==> src/rtl/vsd_adc_pkg.sv <==
// Shared types and constants for the SAR ADC controller.
// Optional averaging is enabled by defining VSD_SAR_AVG4_EN.
package vsd_adc_pkg;

  typedef enum logic [1:0] {
    IDLE,
    TRACK,
    TRIAL,
    DONE
  } state_t;

  localparam int ADC_WIDTH = 10;
  // Four conversions are summed, so the average is the sum shifted right by 2.
  localparam int AVG_SHIFT = 2;

endpackage

==> src/rtl/vsd_sar_reg.sv <==
// Successive-approximation register: bit pointer plus trial code, with
// init (MSB-only trial), per-bit decide from the comparator, and a last-bit flag.
module vsd_sar_reg
  import vsd_adc_pkg::*;
#(
  parameter int WIDTH = ADC_WIDTH
) (
  input  logic             clk,
  input  logic             rst_n,
  input  logic             init,
  input  logic             decide,
  input  logic             clear,
  input  logic             cmp,
  output logic [WIDTH-1:0] code,
  output logic [WIDTH-1:0] result,
  output logic             last
);

  localparam int PTR_W = (WIDTH > 1) ? $clog2(WIDTH) : 1;

  logic [PTR_W-1:0] ptr;
  logic [WIDTH-1:0] next_code;

  // NOTE: every variable gets its default before the conditional updates, so no latch is inferred.
  always_comb begin
    result      = code;
    result[ptr] = cmp;
    next_code   = result;
    if (ptr != '0) next_code[ptr - PTR_W'(1)] = 1'b1;
  end

  assign last = (ptr == '0);

  // NOTE: registers use non-blocking assignments so each one samples pre-edge values.
  always_ff @(posedge clk or negedge rst_n) begin
    if (!rst_n) begin
      code <= '0;
      ptr  <= '0;
    end else if (clear) begin
      code <= '0;
      ptr  <= '0;
    end else if (init) begin
      code <= WIDTH'(1) << (WIDTH - 1);
      ptr  <= PTR_W'(WIDTH - 1);
    end else if (decide) begin
      code <= next_code;
      if (ptr != '0) ptr <= ptr - PTR_W'(1);
    end
  end

endmodule

==> src/rtl/vsd_sar_adc_ctrl.sv <==
// SAR ADC controller: track/hold, bit-by-bit trial, valid/ready result with overrun flag.
// Define VSD_SAR_AVG4_EN to average four back-to-back conversions per start.
module vsd_sar_adc_ctrl
  import vsd_adc_pkg::*;
#(
  parameter int WIDTH         = ADC_WIDTH,
  parameter int SAMPLE_CYCLES = 2,
  parameter int SETTLE_CYCLES = 1
) (
  input  logic             CLK,
  input  logic             reset,
  input  logic             start,
  input  logic             CMP,
  output logic             SAMPLE,
  output logic [WIDTH-1:0] DAC_D,
  output logic             busy,
  output logic [WIDTH-1:0] dout,
  output logic             dout_valid,
  input  logic             dout_ready,
  output logic             overrun
);

  localparam int CNT_MAX = (SAMPLE_CYCLES > SETTLE_CYCLES) ? SAMPLE_CYCLES : SETTLE_CYCLES;
  localparam int CNT_W   = $clog2(CNT_MAX + 1);

  state_t             state, state_next;
  logic [CNT_W-1:0]   cnt;
  logic               accept, retrack, finish;
  logic               reg_init, reg_decide, reg_clear;
  logic [WIDTH-1:0]   sar_result, final_code;
  logic               sar_last;

`ifdef VSD_SAR_AVG4_EN
  logic [1:0]         conv_cnt;
  logic [WIDTH+1:0]   acc, sum;
`endif

  vsd_sar_reg #(.WIDTH(WIDTH)) u_sar_reg (
    .clk    (CLK),
    .rst_n  (reset),
    .init   (reg_init),
    .decide (reg_decide),
    .clear  (reg_clear),
    .cmp    (CMP),
    .code   (DAC_D),
    .result (sar_result),
    .last   (sar_last)
  );

  always_ff @(posedge CLK or negedge reset) begin
    if (!reset) state <= IDLE;
    else        state <= state_next;
  end

  always_comb begin
    state_next = state;
    accept     = 1'b0;
    retrack    = 1'b0;
    finish     = 1'b0;
    reg_init   = 1'b0;
    reg_decide = 1'b0;
    reg_clear  = 1'b0;
    case (state)
      IDLE: if (start) begin
        accept     = 1'b1;
        state_next = TRACK;
      end
      TRACK: if (cnt == CNT_W'(SAMPLE_CYCLES - 1)) begin
        reg_init   = 1'b1;
        state_next = TRIAL;
      end
      TRIAL: if (cnt == CNT_W'(SETTLE_CYCLES)) begin
        reg_decide = 1'b1;
        if (sar_last) begin
`ifdef VSD_SAR_AVG4_EN
          if (conv_cnt != 2'd3) begin
            retrack    = 1'b1;
            reg_clear  = 1'b1;
            state_next = TRACK;
          end else begin
            finish     = 1'b1;
            state_next = DONE;
          end
`else
          finish     = 1'b1;
          state_next = DONE;
`endif
        end
      end
      DONE: begin
        reg_clear  = 1'b1;
        state_next = IDLE;
      end
      default: state_next = IDLE;
    endcase
  end

`ifdef VSD_SAR_AVG4_EN
  assign sum        = acc + {2'b00, sar_result};
  assign final_code = WIDTH'(sum >> AVG_SHIFT);

  always_ff @(posedge CLK or negedge reset) begin
    if (!reset) begin
      acc      <= '0;
      conv_cnt <= '0;
    end else if (accept) begin
      acc      <= '0;
      conv_cnt <= '0;
    end else if (retrack) begin
      acc      <= sum;
      conv_cnt <= conv_cnt + 2'd1;
    end
  end
`else
  assign final_code = sar_result;
`endif

  always_ff @(posedge CLK or negedge reset) begin
    if (!reset) begin
      cnt        <= '0;
      SAMPLE     <= 1'b0;
      busy       <= 1'b0;
      dout       <= '0;
      dout_valid <= 1'b0;
      overrun    <= 1'b0;
    end else begin
      // A reload with a simultaneous consume is not an overwrite.
      overrun <= finish && dout_valid && !dout_ready;

      if (accept || reg_init || reg_decide) cnt <= '0;
      else if (state == TRACK || state == TRIAL) cnt <= cnt + CNT_W'(1);

      if (accept || retrack) SAMPLE <= 1'b1;
      else if (reg_init)     SAMPLE <= 1'b0;

      if (accept)      busy <= 1'b1;
      else if (finish) busy <= 1'b0;

      if (finish) begin
        dout       <= final_code;
        dout_valid <= 1'b1;
      end else if (dout_valid && dout_ready) begin
        dout_valid <= 1'b0;
      end
    end
  end

endmodule

==> config.mk <==
export PLATFORM = asap7
export DESIGN_NAME = vsd_sar_adc_ctrl
export DESIGN_NICKNAME = d
export VERILOG_FILES = /design/src/rtl/vsd_adc_pkg.sv /design/src/rtl/vsd_sar_reg.sv /design/src/rtl/vsd_sar_adc_ctrl.sv
export SDC_FILE = /design/constraint.sdc
export NUM_CORES = 1
export LEC_CHECK = 0
export BUFFER_PORTS_ARGS = -buffer_cell BUFx3_ASAP7_75t_R
export CAP_MARGIN = 20
export CELL_PAD_IN_SITES_DETAIL_PLACEMENT = 1
export CELL_PAD_IN_SITES_GLOBAL_PLACEMENT = 1
export CORE_AREA = 1 1 8.6 8.8
export CORNER = BC
export CTS_BUF_LIST = BUFx8_ASAP7_75t_R BUFx16f_ASAP7_75t_R
export DETAILED_ROUTE_END_ITERATION = 10
export DIE_AREA = 0 0 9.6 9.8
export GPL_TIMING_DRIVEN = 0
export HOLD_SLACK_MARGIN = 12.0
export PLACE_DENSITY = 0.93
export SLEW_MARGIN = 0
export SYNTH_ARGS = -nofsm -noshare
export SYNTH_HDL_FRONTEND = slang
export SYNTH_SLANG_ARGS = --single-unit
==> constraint.sdc <==
# times in ps, capacitances in fF
create_clock -name CLK -period 302 [get_ports CLK]
set_clock_uncertainty 15 [all_clocks]
set_input_delay 15.1 -clock CLK [delete_from_list [all_inputs] [get_ports CLK]]
set_output_delay 15.1 -clock CLK [all_outputs]
set_load 1 [all_outputs]
==> asap7_excerpts/config.mk <==
# Some lines of asap7/config.mk
# A value set with ?= is a default, which the design's own settings replace.
export DONT_USE_CELLS          = *x1p*_ASAP7* *xp*_ASAP7*
export DONT_USE_CELLS          += SDF* ICG*
export IO_PLACER_H             ?= M4
export IO_PLACER_V             ?= M5
export MIN_ROUTING_LAYER       ?= M2
export MIN_CLK_ROUTING_LAYER   ?= M4
export MAX_ROUTING_LAYER       ?= M7
==> asap7_excerpts/tech.lef <==
# Some lines of asap7/lef/asap7_tech_1x_201209.lef
LAYER M2
  TYPE ROUTING ;
  DIRECTION HORIZONTAL ;
  WIDTH 0.018 ;
  PITCH 0.045 0.036 ;
END M2
LAYER M3
  TYPE ROUTING ;
  DIRECTION VERTICAL ;
  PITCH 0.036 ;
  WIDTH 0.018 ;
END M3
LAYER M4
  TYPE ROUTING ;
  DIRECTION HORIZONTAL ;
  PITCH 0.048 ;
  WIDTH 0.024 ;
END M4
LAYER M5
  TYPE ROUTING ;
  DIRECTION VERTICAL ;
  PITCH 0.048 ;
  WIDTH 0.024 ;
END M5
LAYER M6
  TYPE ROUTING ;
  DIRECTION HORIZONTAL ;
  PITCH 0.064 ;
  WIDTH 0.032 ;
END M6
LAYER M7
  TYPE ROUTING ;
  DIRECTION VERTICAL ;
  PITCH 0.064 ;
  WIDTH 0.032 ;
  TYPE ROUTING ;
  DIRECTION VERTICAL ;
END M7
# Some lines of asap7/lef/asap7sc7p5t_28_R_1x_220121a.lef
SITE asap7sc7p5t
  CLASS CORE ;
  SIZE 0.054 BY 0.270 ;
END asap7sc7p5t
==> asap7_excerpts/setRC.tcl <==
# Some lines of asap7/setRC.tcl
# kohm/um and fF/um, for estimates until the routed wires are extracted.
set_layer_rc -layer M2 -resistance 4.62311E-02 -capacitance 1.84542E-01
set_layer_rc -layer M3 -resistance 3.63251E-02 -capacitance 1.53955E-01
set_layer_rc -layer M4 -resistance 2.03083E-02 -capacitance 1.89434E-01
set_layer_rc -layer M5 -resistance 1.93005E-02 -capacitance 1.71593E-01
set_layer_rc -layer M6 -resistance 1.18619E-02 -capacitance 1.76146E-01
set_layer_rc -layer M7 -resistance 1.25311E-02 -capacitance 1.47030E-01
set_wire_rc -signal -resistance 3.23151E-02 -capacitance 1.73323E-01
set_wire_rc -clock -resistance 5.13971E-02 -capacitance 1.44549E-01
==> asap7_excerpts/cells.lib <==
/* An excerpt, not the whole library; the values are those that the flow read. Cells: for some kinds
   of gate, the type with the most instances after synthesis of the first run. Some cells of the
   worst setup path after layout of the first run are included. Delay tables are given for some arcs
   of that path, cut to the rows and columns near its slews and loads. All files have the units and
   conditions of the first. Other cells, attributes and tables are omitted. */
/* asap7/lib/NLDM/asap7sc7p5t_AO_RVT_FF_nldm_211120.lib.gz */
library (asap7sc7p5t_AO_RVT_FF_nldm_211120) {
  delay_model : table_lookup;
  capacitive_load_unit (1,ff);
  leakage_power_unit : "1pW";
  time_unit : "1ps";
  voltage_unit : "1V";
  nom_temperature : 0;
  nom_voltage : 0.77;
  operating_conditions (PVT_0P77V_0C) {
    process : 1;
    temperature : 0;
    voltage : 0.77;
  }
  lu_table_template (delay_template_7x7_x1) {
    variable_1 : input_net_transition;
    variable_2 : total_output_net_capacitance;
  }
  cell (AO21x1_ASAP7_75t_R) {
    area : 0.08748;
    leakage_power () {
      value : 82.0151;
    }
    pin (Y) {
      direction : output;
      function : "(A1 * A2) + (B)";
      timing () {
        related_pin : "A2";
        timing_sense : positive_unate;
        timing_type : combinational;
        cell_rise (delay_template_7x7_x1) {
          index_1 ("5, 10");
          index_2 ("0.72, 1.44");
          values ( \
            "12.3905, 14.6609", \
            "13.773, 16.0403" \
          );
        }
      }
    }
    pin (A1) {
      direction : input;
      capacitance : 0.620008;
      rise_capacitance : 0.620008;
      fall_capacitance : 0.611597;
    }
    pin (A2) {
      direction : input;
      capacitance : 0.634173;
      rise_capacitance : 0.634173;
      fall_capacitance : 0.634001;
    }
    pin (B) {
      direction : input;
      capacitance : 0.634463;
      rise_capacitance : 0.626818;
      fall_capacitance : 0.634463;
    }
  }
}
/* asap7/lib/NLDM/asap7sc7p5t_INVBUF_RVT_FF_nldm_220122.lib.gz */
library (asap7sc7p5t_INVBUF_RVT_FF_nldm_211120) {
  lu_table_template (delay_template_7x7_x1) {
    variable_1 : input_net_transition;
    variable_2 : total_output_net_capacitance;
  }
  cell (BUFx6f_ASAP7_75t_R) {
    area : 0.1458;
    pin (Y) {
      direction : output;
      function : "A";
      timing () {
        related_pin : "A";
        timing_sense : positive_unate;
        timing_type : combinational;
        cell_rise (delay_template_7x7_x1) {
          index_1 ("20, 40, 80");
          index_2 ("2.88, 5.76, 11.52");
          values ( \
            "15.2904, 17.0001, 19.9247", \
            "18.7636, 20.5212, 23.5191", \
            "23.2679, 25.1298, 28.2278" \
          );
        }
      }
    }
    pin (A) {
      direction : input;
      capacitance : 1.33316;
      rise_capacitance : 1.33316;
      fall_capacitance : 1.32962;
    }
  }
  cell (INVx1_ASAP7_75t_R) {
    area : 0.04374;
    leakage_power () {
      value : 32.6162;
    }
    pin (Y) {
      direction : output;
      function : "!A";
    }
    pin (A) {
      direction : input;
      capacitance : 0.683716;
      rise_capacitance : 0.683678;
      fall_capacitance : 0.683716;
    }
  }
  cell (INVx3_ASAP7_75t_R) {
    area : 0.0729;
    pin (Y) {
      direction : output;
      function : "!A";
      timing () {
        related_pin : "A";
        timing_sense : negative_unate;
        timing_type : combinational;
        cell_rise (delay_template_7x7_x1) {
          index_1 ("20, 40, 80");
          index_2 ("2.88, 5.76");
          values ( \
            "9.47072, 13.0249", \
            "12.661, 17.4437", \
            "17.0005, 23.4641" \
          );
        }
      }
    }
    pin (A) {
      direction : input;
      capacitance : 1.95945;
      rise_capacitance : 1.95867;
      fall_capacitance : 1.95945;
    }
  }
}
/* asap7/lib/NLDM/asap7sc7p5t_OA_RVT_FF_nldm_211120.lib.gz */
library (asap7sc7p5t_OA_RVT_FF_nldm_211120) {
  cell (OA21x2_ASAP7_75t_R) {
    area : 0.10206;
    leakage_power () {
      value : 118.393;
    }
    pin (Y) {
      direction : output;
      function : "(A1 * B) + (A2 * B)";
    }
    pin (A1) {
      direction : input;
      capacitance : 0.618357;
      rise_capacitance : 0.61012;
      fall_capacitance : 0.618357;
    }
    pin (A2) {
      direction : input;
      capacitance : 0.64849;
      rise_capacitance : 0.64849;
      fall_capacitance : 0.648421;
    }
    pin (B) {
      direction : input;
      capacitance : 0.636321;
      rise_capacitance : 0.636321;
      fall_capacitance : 0.629252;
    }
  }
}
/* asap7/lib/NLDM/asap7sc7p5t_SIMPLE_RVT_FF_nldm_211120.lib.gz */
library (asap7sc7p5t_SIMPLE_RVT_FF_nldm_250407) {
  lu_table_template (delay_template_7x7) {
    variable_1 : input_net_transition;
    variable_2 : total_output_net_capacitance;
  }
  cell (AND2x4_ASAP7_75t_R) {
    area : 0.1458;
    pin (Y) {
      direction : output;
      function : "(A * B)";
      timing () {
        related_pin : "B";
        timing_sense : positive_unate;
        timing_type : combinational;
        cell_rise (delay_template_7x7) {
          index_1 ("10, 20");
          index_2 ("2.88, 5.76");
          values ( \
            "15.5063, 17.9984", \
            "18.0845, 20.5913" \
          );
        }
      }
    }
    pin (A) {
      direction : input;
      capacitance : 1.12829;
      rise_capacitance : 1.12829;
      fall_capacitance : 1.10568;
    }
    pin (B) {
      direction : input;
      capacitance : 1.0873;
      rise_capacitance : 1.08537;
      fall_capacitance : 1.0873;
    }
  }
  cell (AND3x2_ASAP7_75t_R) {
    area : 0.10206;
    pin (Y) {
      direction : output;
      function : "(A * B * C)";
      timing () {
        related_pin : "B";
        timing_sense : positive_unate;
        timing_type : combinational;
        cell_rise (delay_template_7x7) {
          index_1 ("5, 10");
          index_2 ("1.44, 2.88");
          values ( \
            "20.4906, 23.4198", \
            "21.4611, 24.3906" \
          );
        }
      }
    }
    pin (A) {
      direction : input;
      capacitance : 0.654126;
      rise_capacitance : 0.653265;
      fall_capacitance : 0.654126;
    }
    pin (B) {
      direction : input;
      capacitance : 0.612335;
      rise_capacitance : 0.612335;
      fall_capacitance : 0.60135;
    }
    pin (C) {
      direction : input;
      capacitance : 0.645518;
      rise_capacitance : 0.645518;
      fall_capacitance : 0.633676;
    }
  }
  cell (AND4x2_ASAP7_75t_R) {
    area : 0.11664;
    pin (Y) {
      direction : output;
      function : "(A * B * C * D)";
      timing () {
        related_pin : "C";
        timing_sense : positive_unate;
        timing_type : combinational;
        cell_rise (delay_template_7x7) {
          index_1 ("10, 20, 40");
          index_2 ("2.88, 5.76");
          values ( \
            "30.035, 35.3594", \
            "31.4812, 36.802", \
            "34.1187, 39.4937" \
          );
        }
      }
    }
    pin (A) {
      direction : input;
      capacitance : 0.656848;
      rise_capacitance : 0.655768;
      fall_capacitance : 0.656848;
    }
    pin (B) {
      direction : input;
      capacitance : 0.613642;
      rise_capacitance : 0.613642;
      fall_capacitance : 0.602716;
    }
    pin (C) {
      direction : input;
      capacitance : 0.611367;
      rise_capacitance : 0.611367;
      fall_capacitance : 0.600087;
    }
    pin (D) {
      direction : input;
      capacitance : 0.629098;
      rise_capacitance : 0.629098;
      fall_capacitance : 0.616871;
    }
  }
}
/* asap7/lib/NLDM/asap7sc7p5t_SEQ_RVT_FF_nldm_220123.lib */
library (asap7sc7p5t_SEQ_RVT_FF_nldm_220123) {
  lu_table_template (delay_template_7x7) {
    variable_1 : input_net_transition;
    variable_2 : total_output_net_capacitance;
  }
  cell (DFFASRHQNx1_ASAP7_75t_R) {
    area : 0.37908;
    leakage_power () {
      value : 190.671;
    }
    pin (QN) {
      direction : output;
      function : "IQN";
      timing () {
        related_pin : "CLK";
        timing_sense : non_unate;
        timing_type : rising_edge;
        cell_fall (delay_template_7x7) {
          index_1 ("10, 20");
          index_2 ("2.88, 5.76, 11.52");
          values ( \
            "48.2945, 57.9249, 73.4601", \
            "51.0991, 60.73, 76.2625" \
          );
        }
      }
    }
    pin (CLK) {
      direction : input;
      capacitance : 0.503152;
      rise_capacitance : 0.503152;
      fall_capacitance : 0.502958;
    }
    pin (D) {
      direction : input;
      capacitance : 0.623429;
      rise_capacitance : 0.623429;
      fall_capacitance : 0.620511;
    }
    pin (RESETN) {
      direction : input;
      capacitance : 0.802909;
      rise_capacitance : 0.802909;
      fall_capacitance : 0.800303;
    }
    pin (SETN) {
      direction : input;
      capacitance : 1.16446;
      rise_capacitance : 1.16211;
      fall_capacitance : 1.16446;
    }
    ff (IQN,IQNN) {
      clear : "!SETN";
      clocked_on : "CLK";
      next_state : "!D";
      preset : "!RESETN";
    }
  }
}
# == Cells and area after synthesis of the first run, for the excerpt's cell types ==
# synth_cells_by_type
cell,n,total_area_um2
DFFASRHQNx1,32,12.131
AO21x1,31,2.712
INVx1,31,1.356
OA21x2,17,1.735
AND2x4,4,0.583
BUFx6f,3,0.437
AND4x2,1,0.117
AND3x2,1,0.102
INVx3,1,0.073
other types (23),80,7.640
total,201,26.886

# == Worst setup path after layout of the first run, arc by arc ==
# Extracted parasitics: loads include the wires, and delays are computed at the effective capacitance, not at the whole load.
# layout_launch
path_kind,reg-to-reg
launch_clk_at_ps,35.3
# layout_path_arcs
cell,arc,edge_in_out,input_wire_delay_ps,input_transition_ps,load_cap_fF,arc_delay_ps,t_out_ps
DFFASRHQNx1,CLK to QN,rise to fall,0.0,10.6,4.22,52.6,87.9
INVx3,A to Y,fall to rise,0.7,35.3,3.89,13.3,101.8
AND4x2,C to Y,rise to rise,0.5,17.0,5.00,34.4,136.7
BUFx6f,A to Y,rise to rise,1.1,24.6,8.41,18.4,156.2
AND2x4,B to Y,rise to rise,2.1,14.5,2.25,16.1,174.3
AO21x1,A2 to Y,rise to rise,0.1,7.7,0.81,13.4,187.8
AND3x2,B to Y,rise to rise,0.1,8.3,0.80,19.8,207.7
# layout_path_end
t_arrival_ps,207.8
t_required_ps,309.3
path_slack_ps,101.5

==> results of run 1 <==
worst max-delay path: stages (launching register included):
cell and delay, ps:
DFFASRHQNx1 53, INVx3 13, AND4x2 34, BUFx6f 18, AND2x4 16, AO21x1 13
AND3x2 20
repair_timing:
item | 4_1_cts | 5_1_grt
hold buffers | 10 | 0
hold endpoints to repair | 39 | 0
setup buffers | 0 | 0
metrics by stage:
stage | hold WS, ps | utilization
after floorplan | -16.8 | -
after global placement | 7.48 | 0.566
after detailed placement | 8.16 | 0.566
after CTS | 12.2 | 0.599
after global routing | 13.5 | 0.599
final | 13.7 | 0.599
placed cells by master, fill, tap and decap left out, types with 2 or more instances in the layout:
cell / count
OAI21x1: 2
INVx1: 31
AND3x1: 10
NAND2x1: 11
BUFx8: 6
OA211x2: 4
OR4x1: 5
AND5x1: 3
DFFASRHQNx1: 32
AO21x1: 31
AND4x1: 2
TIEHIx1: 32
OA21x2: 17
BUFx3: 30
OR3x1: 8
BUFx2: 16
AOI21x1: 3
AND2x4: 4
BUFx6f: 3
AND2x2: 7
INVx2: 5
AO32x1: 4
OR2x2: 2
power by group through the flow:
| stage | registers (mW) | logic, mW | clock network [mW] |
|---|---|---|---|
| after floorplan | 0.252 | 0.398 | 0 |
| after global placement | 0.254 | 0.501 | 0 |
| after detailed placement | 0.256 | 0.507 | 0 |
| after CTS | 0.253 | 0.515 | 0.153 |
| after global routing | 0.255 | 0.540 | 0.157 |
| final | 0.252 | 0.516 | 0.151 |
worst paths after layout:
| path | end | slack [ps] |
|---|---|---|
| setup reg to reg | u_sar_reg.code[0] | 102 |
| hold reg to reg | dout[4] | 24 |
| hold / removal | dout[0] | 14 |
| min in group asynchronous | state[0] | 15 |
| max in group asynchronous | u_sar_reg.code[5] | 234 |
| setup / recovery | u_sar_reg.code[0] | 102 |
cell type report:
cell class | instances | share of cell area
Clock inverter | 2 | 0.00341
Tap cell | 56 | 0.0477
Buffer | 11 | 0.0307
Sequential cell | 32 | 0.354
Tie cell | 32 | 0.0409
Clock buffer | 6 | 0.0307
Timing Repair Buffer | 38 | 0.0929
Multi-Input combinational cell | 122 | 0.352
Inverter | 35 | 0.0469
logic make-up (layout without fill, tap and decap cells):
logic type | count (synthesis) | count (layout) | synth area share
other | 1 | 32 | 0.00163
flip-flops | 32 | 32 | 0.451
buffers and inverters | 46 | 92 | 0.0987
adder cells (fa/ha/maj) | 1 | 1 | 0.00488
AO/OA/AOI/OAI | 65 | 65 | 0.241
XOR/XNOR | 1 | 1 | 0.00597
AND/OR/NAND/NOR | 55 | 55 | 0.196
layer usage:
| metal | vias to the layer above | track usage | share of wire |
|---|---|---|---|
| M6 | 0 | 0 | 0 |
| M5 | 0 | 0.0169 | 0.017 |
| M1 | 801 | - | - |
| M2 | 1181 | 0.183 | 0.35 |
| M4 | 20 | 0.0273 | 0.094 |
| M7 | - | 0 | 0 |
| M3 | 124 | 0.177 | 0.54 |
sequential cells by signal, summed over array words and instances, names as in the netlist:
| name | count |
|---|---|
| SAMPLE | 1 |
| busy | 1 |
| cnt | 2 |
| dout | 10 |
| dout_valid | 1 |
| overrun | 1 |
| state | 2 |
| u_sar_reg.code | 10 |
| u_sar_reg.ptr | 4 |
==> qor.yml, run 1 <==
status:
  status: "complete, no violations"
power:
  power_density_mw_per_mm2: 26900
  ir_drop_v: 0.00640
  leakage_nw: 18.7
  clkPwrFrac: 0.164
  power.total_mw: 0.919
  power.switching_mw: 0.354
  combinationalPowerShare: 0.561
  seqPwrFrac: 0.274
  p_int_mw: 0.565
  swShare: 0.385
clocking:
  cts_tree: "done"
  clock_path_buffers: 2
  clk_pin_slew_worst_paths_ps: 11
  clockRootBuffer: "BUFx8"
  numCtsBuffers: 5
  worstSkewPairLatency_ps: 35
  clkSinkCount: 32
  htreeDepth: 2
  cts-resized-gates: 0
floorplanning:
  initial_core_util: 0.470
  ios: 29
  die_w_um: 9.60
  die_area_sq_um: 94.1
  die_h_um: 9.80
  row_count: 28
  coreArea_sq_um: 57.2
timing:
  hold_viol: 0
  max_slew_margin: 0.670
  rsz0062_at_grt: "false"
  worstMarginPinSlew_ps: 106
  fin_ws_ps: 102
  fmax_mhz: 4990
  final.setup.tns_ps: 0
  setup_viol: 0
  drv_slew: 0
  fin_crit_ps: 200
  fin_crit_sh: 0.664
route:
  routedWlPerCell_um: 1.81
  first_pass_iters: 4
  drt_iter0_drc: 51
  wl_m2_um: 213
  dr_wl_m3_um: 324
  final_antenna_net_count: 0
  viasPerCell: 6.37
  drc_errors: 0
  vias: 2126
  wirelength_um: 605
  m4_length_um: 57
synth:
  synth_ff_type: "DFFASRHQNx1"
  netlist_instances: 201
  synth.most_common_cell: "DFFASRHQNx1"
  avgSynthCellArea_sq_um: 0.134
  synth_top_area_cell: "DFFASRHQNx1"
  yosys-top-cells-area: "DFFASRHQNx1 45%, AO21x1 10%, OA21x2 6.5%"
  synth_commonest_cells: "32 x DFFASRHQNx1, 31 x AO21x1, 31 x INVx1"
  synth_cell_types: 32
  async_flop_share: 1.00
  synth-seq-cells: 32
  synth_area_sq_um: 26.9
  synth_top_area_frac: 0.451
  synth_warnings: 1
  seq_area_frac_synth: 0.451
setup_path:
  startpoint_type: "flop"
  required_ps: 309
  startpoint: "state[1]"
  cp_data_arrival_time_ps: 208
  cp-end-kind: "flop"
  r2r_start: "state[1]"
  reg2reg_depth: 6
  worstPathMaxFanout: 10
  path_class: "reg -> reg"
cells_and_area:
  fin_nets: 282
  syn_to_final_growth_pct: 27.3
  design_area_sq_um: 34.2
  drive_gt1_frac: 0.360
  final_cells: 334
  multi_input_area_sq_um: 12.1
  antenna_cells: 0
  fillerInstances: 448
  regArea_sq_um: 12.1
place:
  placed_area_sq_um: 32.3
  dp_slack_ps: 106
  dp_cells: 316
  io_buffers: 28
  gp_congestion: 0.532
  hpwl_um: 435
grt:
  grt_pass1_vias: 2065
  grt_pass1_wl_um: 991
  grtUsageTotal: 0.0834
  grt_overflow_total: 0
  grt_max_degree: 33
hold_path:
  hp-start: "CMP"
  hp-class: "in -> reg"
  hold_depth: 4
run:
  cap_viol_max_count: 0
Note: power is estimated with default switching activity, not from simulation.
==> run 2, diff against run 1 <==
--- a/config.mk
+++ b/config.mk
@@ -5,18 +5,19 @@
 export SDC_FILE = /design/constraint.sdc
 export NUM_CORES = 1
 export LEC_CHECK = 0
+export ABC_AREA = 1
 export BUFFER_PORTS_ARGS = -buffer_cell BUFx3_ASAP7_75t_R
 export CAP_MARGIN = 20
 export CELL_PAD_IN_SITES_DETAIL_PLACEMENT = 1
 export CELL_PAD_IN_SITES_GLOBAL_PLACEMENT = 1
-export CORE_AREA = 1 1 8.6 8.8
+export CORE_AREA = 1 1 9.7 9.9
 export CORNER = BC
 export CTS_BUF_LIST = BUFx8_ASAP7_75t_R BUFx16f_ASAP7_75t_R
 export DETAILED_ROUTE_END_ITERATION = 10
-export DIE_AREA = 0 0 9.6 9.8
+export DIE_AREA = 0 0 10.7 10.9
 export GPL_TIMING_DRIVEN = 0
 export HOLD_SLACK_MARGIN = 12.0
-export PLACE_DENSITY = 0.93
+export PLACE_DENSITY = 0.87
 export SLEW_MARGIN = 0
 export SYNTH_ARGS = -nofsm -noshare
 export SYNTH_HDL_FRONTEND = slang
==> constraint.sdc (replaced) <==
# times in ps, capacitances in fF
create_clock -name CLK -period 160 [get_ports CLK]
set_clock_uncertainty 15 [all_clocks]
set_input_delay 8 -clock CLK [delete_from_list [all_inputs] [get_ports CLK]]
set_output_delay 8 -clock CLK [all_outputs]
set_load 1 [all_outputs]
==> qor.yml, run 2 <==
setup_path:
  startpoint_type: "flop"
  path_class: "reg -> reg"
  worstPathMaxFanout: 5  # -5
  startpoint: "u_sar_reg.ptr[2]"
  cp-end-kind: "flop"
  cp_data_arrival_time_ps: 201  # -6 ps
  required_ps: 177  # -132 ps
  r2r_start: "u_sar_reg.ptr[2]"
power:
  leakage_nw: 28.3  # +51%
  clkPwrFrac: 0.099  # -0.065
  combinationalPowerShare: 0.721  # +0.160
  seqPwrFrac: 0.180  # -0.094
  ir_drop_v: 0.0116  # +82%
  power_density_mw_per_mm2: 60700  # +130%
  power.total_mw: 2.72  # +200%
  swShare: 0.479  # +0.0933
  p_int_mw: 1.42  # +150%
  power.switching_mw: 1.30  # +270%
cells_and_area:
  syn_to_final_growth_pct: 44.2
  final_common_cell: "BUFx3"
  drive_gt1_frac: 0.432  # +0.0725
  final_cell_mix: "55 x BUFx3, 34 x NAND2x1, 32 x DFFASRHQNx1, 32 x TIEHIx1, 32 x INVx1"
  design_area_sq_um: 44.7  # +31%
  reg.largest.list: "dout (10), u_sar_reg.code (10), u_sar_reg.ptr (4)"
  antenna_cells: 0  # unchanged
  fin_util: 0.599  # about the same
  final_cells: 418  # +25%
  fin_nets: 358  # +27%
grt:
  grt_pass1_wl_um: 1220  # +23%
  grt_overflow_total: 0  # unchanged
  grt_max_degree: 33  # unchanged
  grt_pass1_vias: 2371  # +15%
  grtUsageTotal: 0.0846  # +0.00125
timing:
  max_slew_margin: 0.672  # +0.00224
  fmax_mhz: 5420  # +8.7%
  fin_crit_sh: 1.15  # +0.488
  worstMarginPinSlew_ps: 105  # -0.717 ps
  hold_viol: 0  # unchanged
  rsz0062_at_grt: "true"
  fin_ws_ps: -24.4  # -126 ps
  setup_viol: 29  # +29
  drv_slew: 0  # unchanged
  fin_crit_ps: 184  # -16.1 ps
synth:
  synth_cell_types: 24  # -25%
  netlist_instances: 234  # +16%
  avgSynthCellArea_sq_um: 0.133  # -0.88%
  synth_warnings: 1  # unchanged
  synth_top_area_cell: "DFFASRHQNx1"
  synth.most_common_cell: "NAND2x1"
  yosys-top-cells-area: "DFFASRHQNx1 39%, NAND2x1 15%, OAI21x1 9.8%"
  synth_top_area_frac: 0.391  # -0.0602
  synth_ff_type: "DFFASRHQNx1"
  synth-seq-cells: 32  # unchanged
  synth_commonest_cells: "53 x NAND2x1, 38 x INVx1, 32 x DFFASRHQNx1"
  async_flop_share: 1.00  # unchanged
  seq_area_frac_synth: 0.391  # -0.0602
  synth_area_sq_um: 31.0  # +15%
clocking:
  clockRootBuffer: "BUFx8"
  worstSkewPairLatency_ps: 37  # about the same
  cts_tree: "done"
  clkSinkCount: 32  # unchanged
  clock_path_buffers: 2  # unchanged
  clk_pin_slew_worst_paths_ps: 12  # about the same
  htreeDepth: 2  # unchanged
  numCtsBuffers: 5  # unchanged
floorplanning:
  ios: 29  # unchanged
  die_h_um: 10.9  # +11%
  die_w_um: 10.7  # +11%
  initial_core_util: 0.416  # -0.0548
  row_count: 32  # +14%
  coreArea_sq_um: 74.6  # +31%
  die_area_sq_um: 117  # +24%
route:
  viasPerCell: 6.08  # -4.5%
  first_pass_iters: 2  # -2
  wirelength_um: 896  # +48%
  drc_errors: 0  # unchanged
  vias: 2541  # +20%
  routedWlPerCell_um: 2.14  # +18%
  drt_iter0_drc: 58  # +14%
  final_antenna_net_count: 0  # unchanged
place:
  io_buffers: 28  # unchanged
  dp_cells: 357  # +13%
  hpwl_um: 428  # -1.7%
  gp_congestion: 0.530  # -0.49%
  placed_area_sq_um: 36.9  # +14%
run:
  cap_viol_max_count: 0  # unchanged
status:
  status: "complete, but fails checks"
  violations: "setup timing"
hold_path:
  hp-start: "start"
  hp-class: "in -> reg"
## run 2: critical path, stage by stage (launching register included)
cell,delay [ps]
DFFASRHQNx1,43
BUFx6f,18
NAND2x2,13
NOR2x2,18
NAND2x2,21
BUFx6f,17
NOR2x1,8
AO21x2,21
## run 2: metrics by stage
| stage | worst slack [ps] | TNS [ps] | hold WS [ps] |
|---|---|---|---|
| detailed placement | -26.1 | -540 | 4.17 |
| CTS | -21.1 | -442 | 12.0 |
| floorplan | -16.5 | -242 | -23.9 |
| global route | -27.3 | -623 | 13.3 |
| global placement | -24.5 | -506 | 3.92 |
| finish | -24.4 | -531 | 12.9 |
## run 2: cells by family (layout without fill, tap and decap cells)
| group | after synthesis | after routing | share of synthesized area |
|---|---|---|---|
| AND/OR/NAND/NOR | 95 | 96 | 0.307 |
| other | 1 | 32 | 0.00141 |
| AO/OA/AOI/OAI | 54 | 54 | 0.190 |
| XOR/XNOR | 3 | 3 | 0.0155 |
| flip-flops | 32 | 32 | 0.391 |
| buffers and inverters | 49 | 137 | 0.0945 |
## run 2: worst paths after layout
path / endpoint / slack [ps] / depth (start not counted)
max: dout[0] / -24 / 7
min: busy / 13 / 5
max reg2reg: dout[0] / -24 / 7
min reg2reg: dout[5] / 33 / 3
max in group asynchronous: dout_valid / 89 / 5
min in group asynchronous: u_sar_reg.code[7] / 19 / 5
## run 2: final cells by class
cell class / instances / area [sq um]
flip-flops and latches: 32 / 12.1
repair buffers: 80 / 7.44
tie cells: 32 / 1.40
multi-input cells: 153 / 17.7
clock buffers: 5 / 0.875
well taps: 64 / 1.87
inverters: 41 / 2.08
fillers: 558 / 29.9
clock inverters: 3 / 0.175
plain buffers: 8 / 1.09
## run 2: what timing repair did
action | CTS | global route
pin swaps | 17 | 39
setup endpoints to repair | 29 | 30
hold buffers | 13 | 0
gates cloned | 3 | 0
gates resized for setup | 20 | 24
setup buffers | 26 | 11
hold endpoints to repair | 42 | 0
## run 2: per-layer routing
metal  GRT usage  wire [um]  share of wire  up-vias
M1             -          -              -      921
M2         0.172        288           0.32     1417
M3         0.185        495           0.55      173
M4        0.0184         73          0.081       30
M5        0.0329         39          0.044        0
M6             0          0              0        0
M7             0          0              0        -
## run 2: power by group through the flow
stage | sequential (mW) | clock [mW] | combinational (mW)
floorplan | 0.488 | 0 | 1.18
global placement | 0.491 | 0 | 1.39
detailed placement | 0.493 | 0 | 1.41
CTS | 0.483 | 0.268 | 1.71
global route | 0.494 | 0.283 | 2.02
finish | 0.490 | 0.268 | 1.96
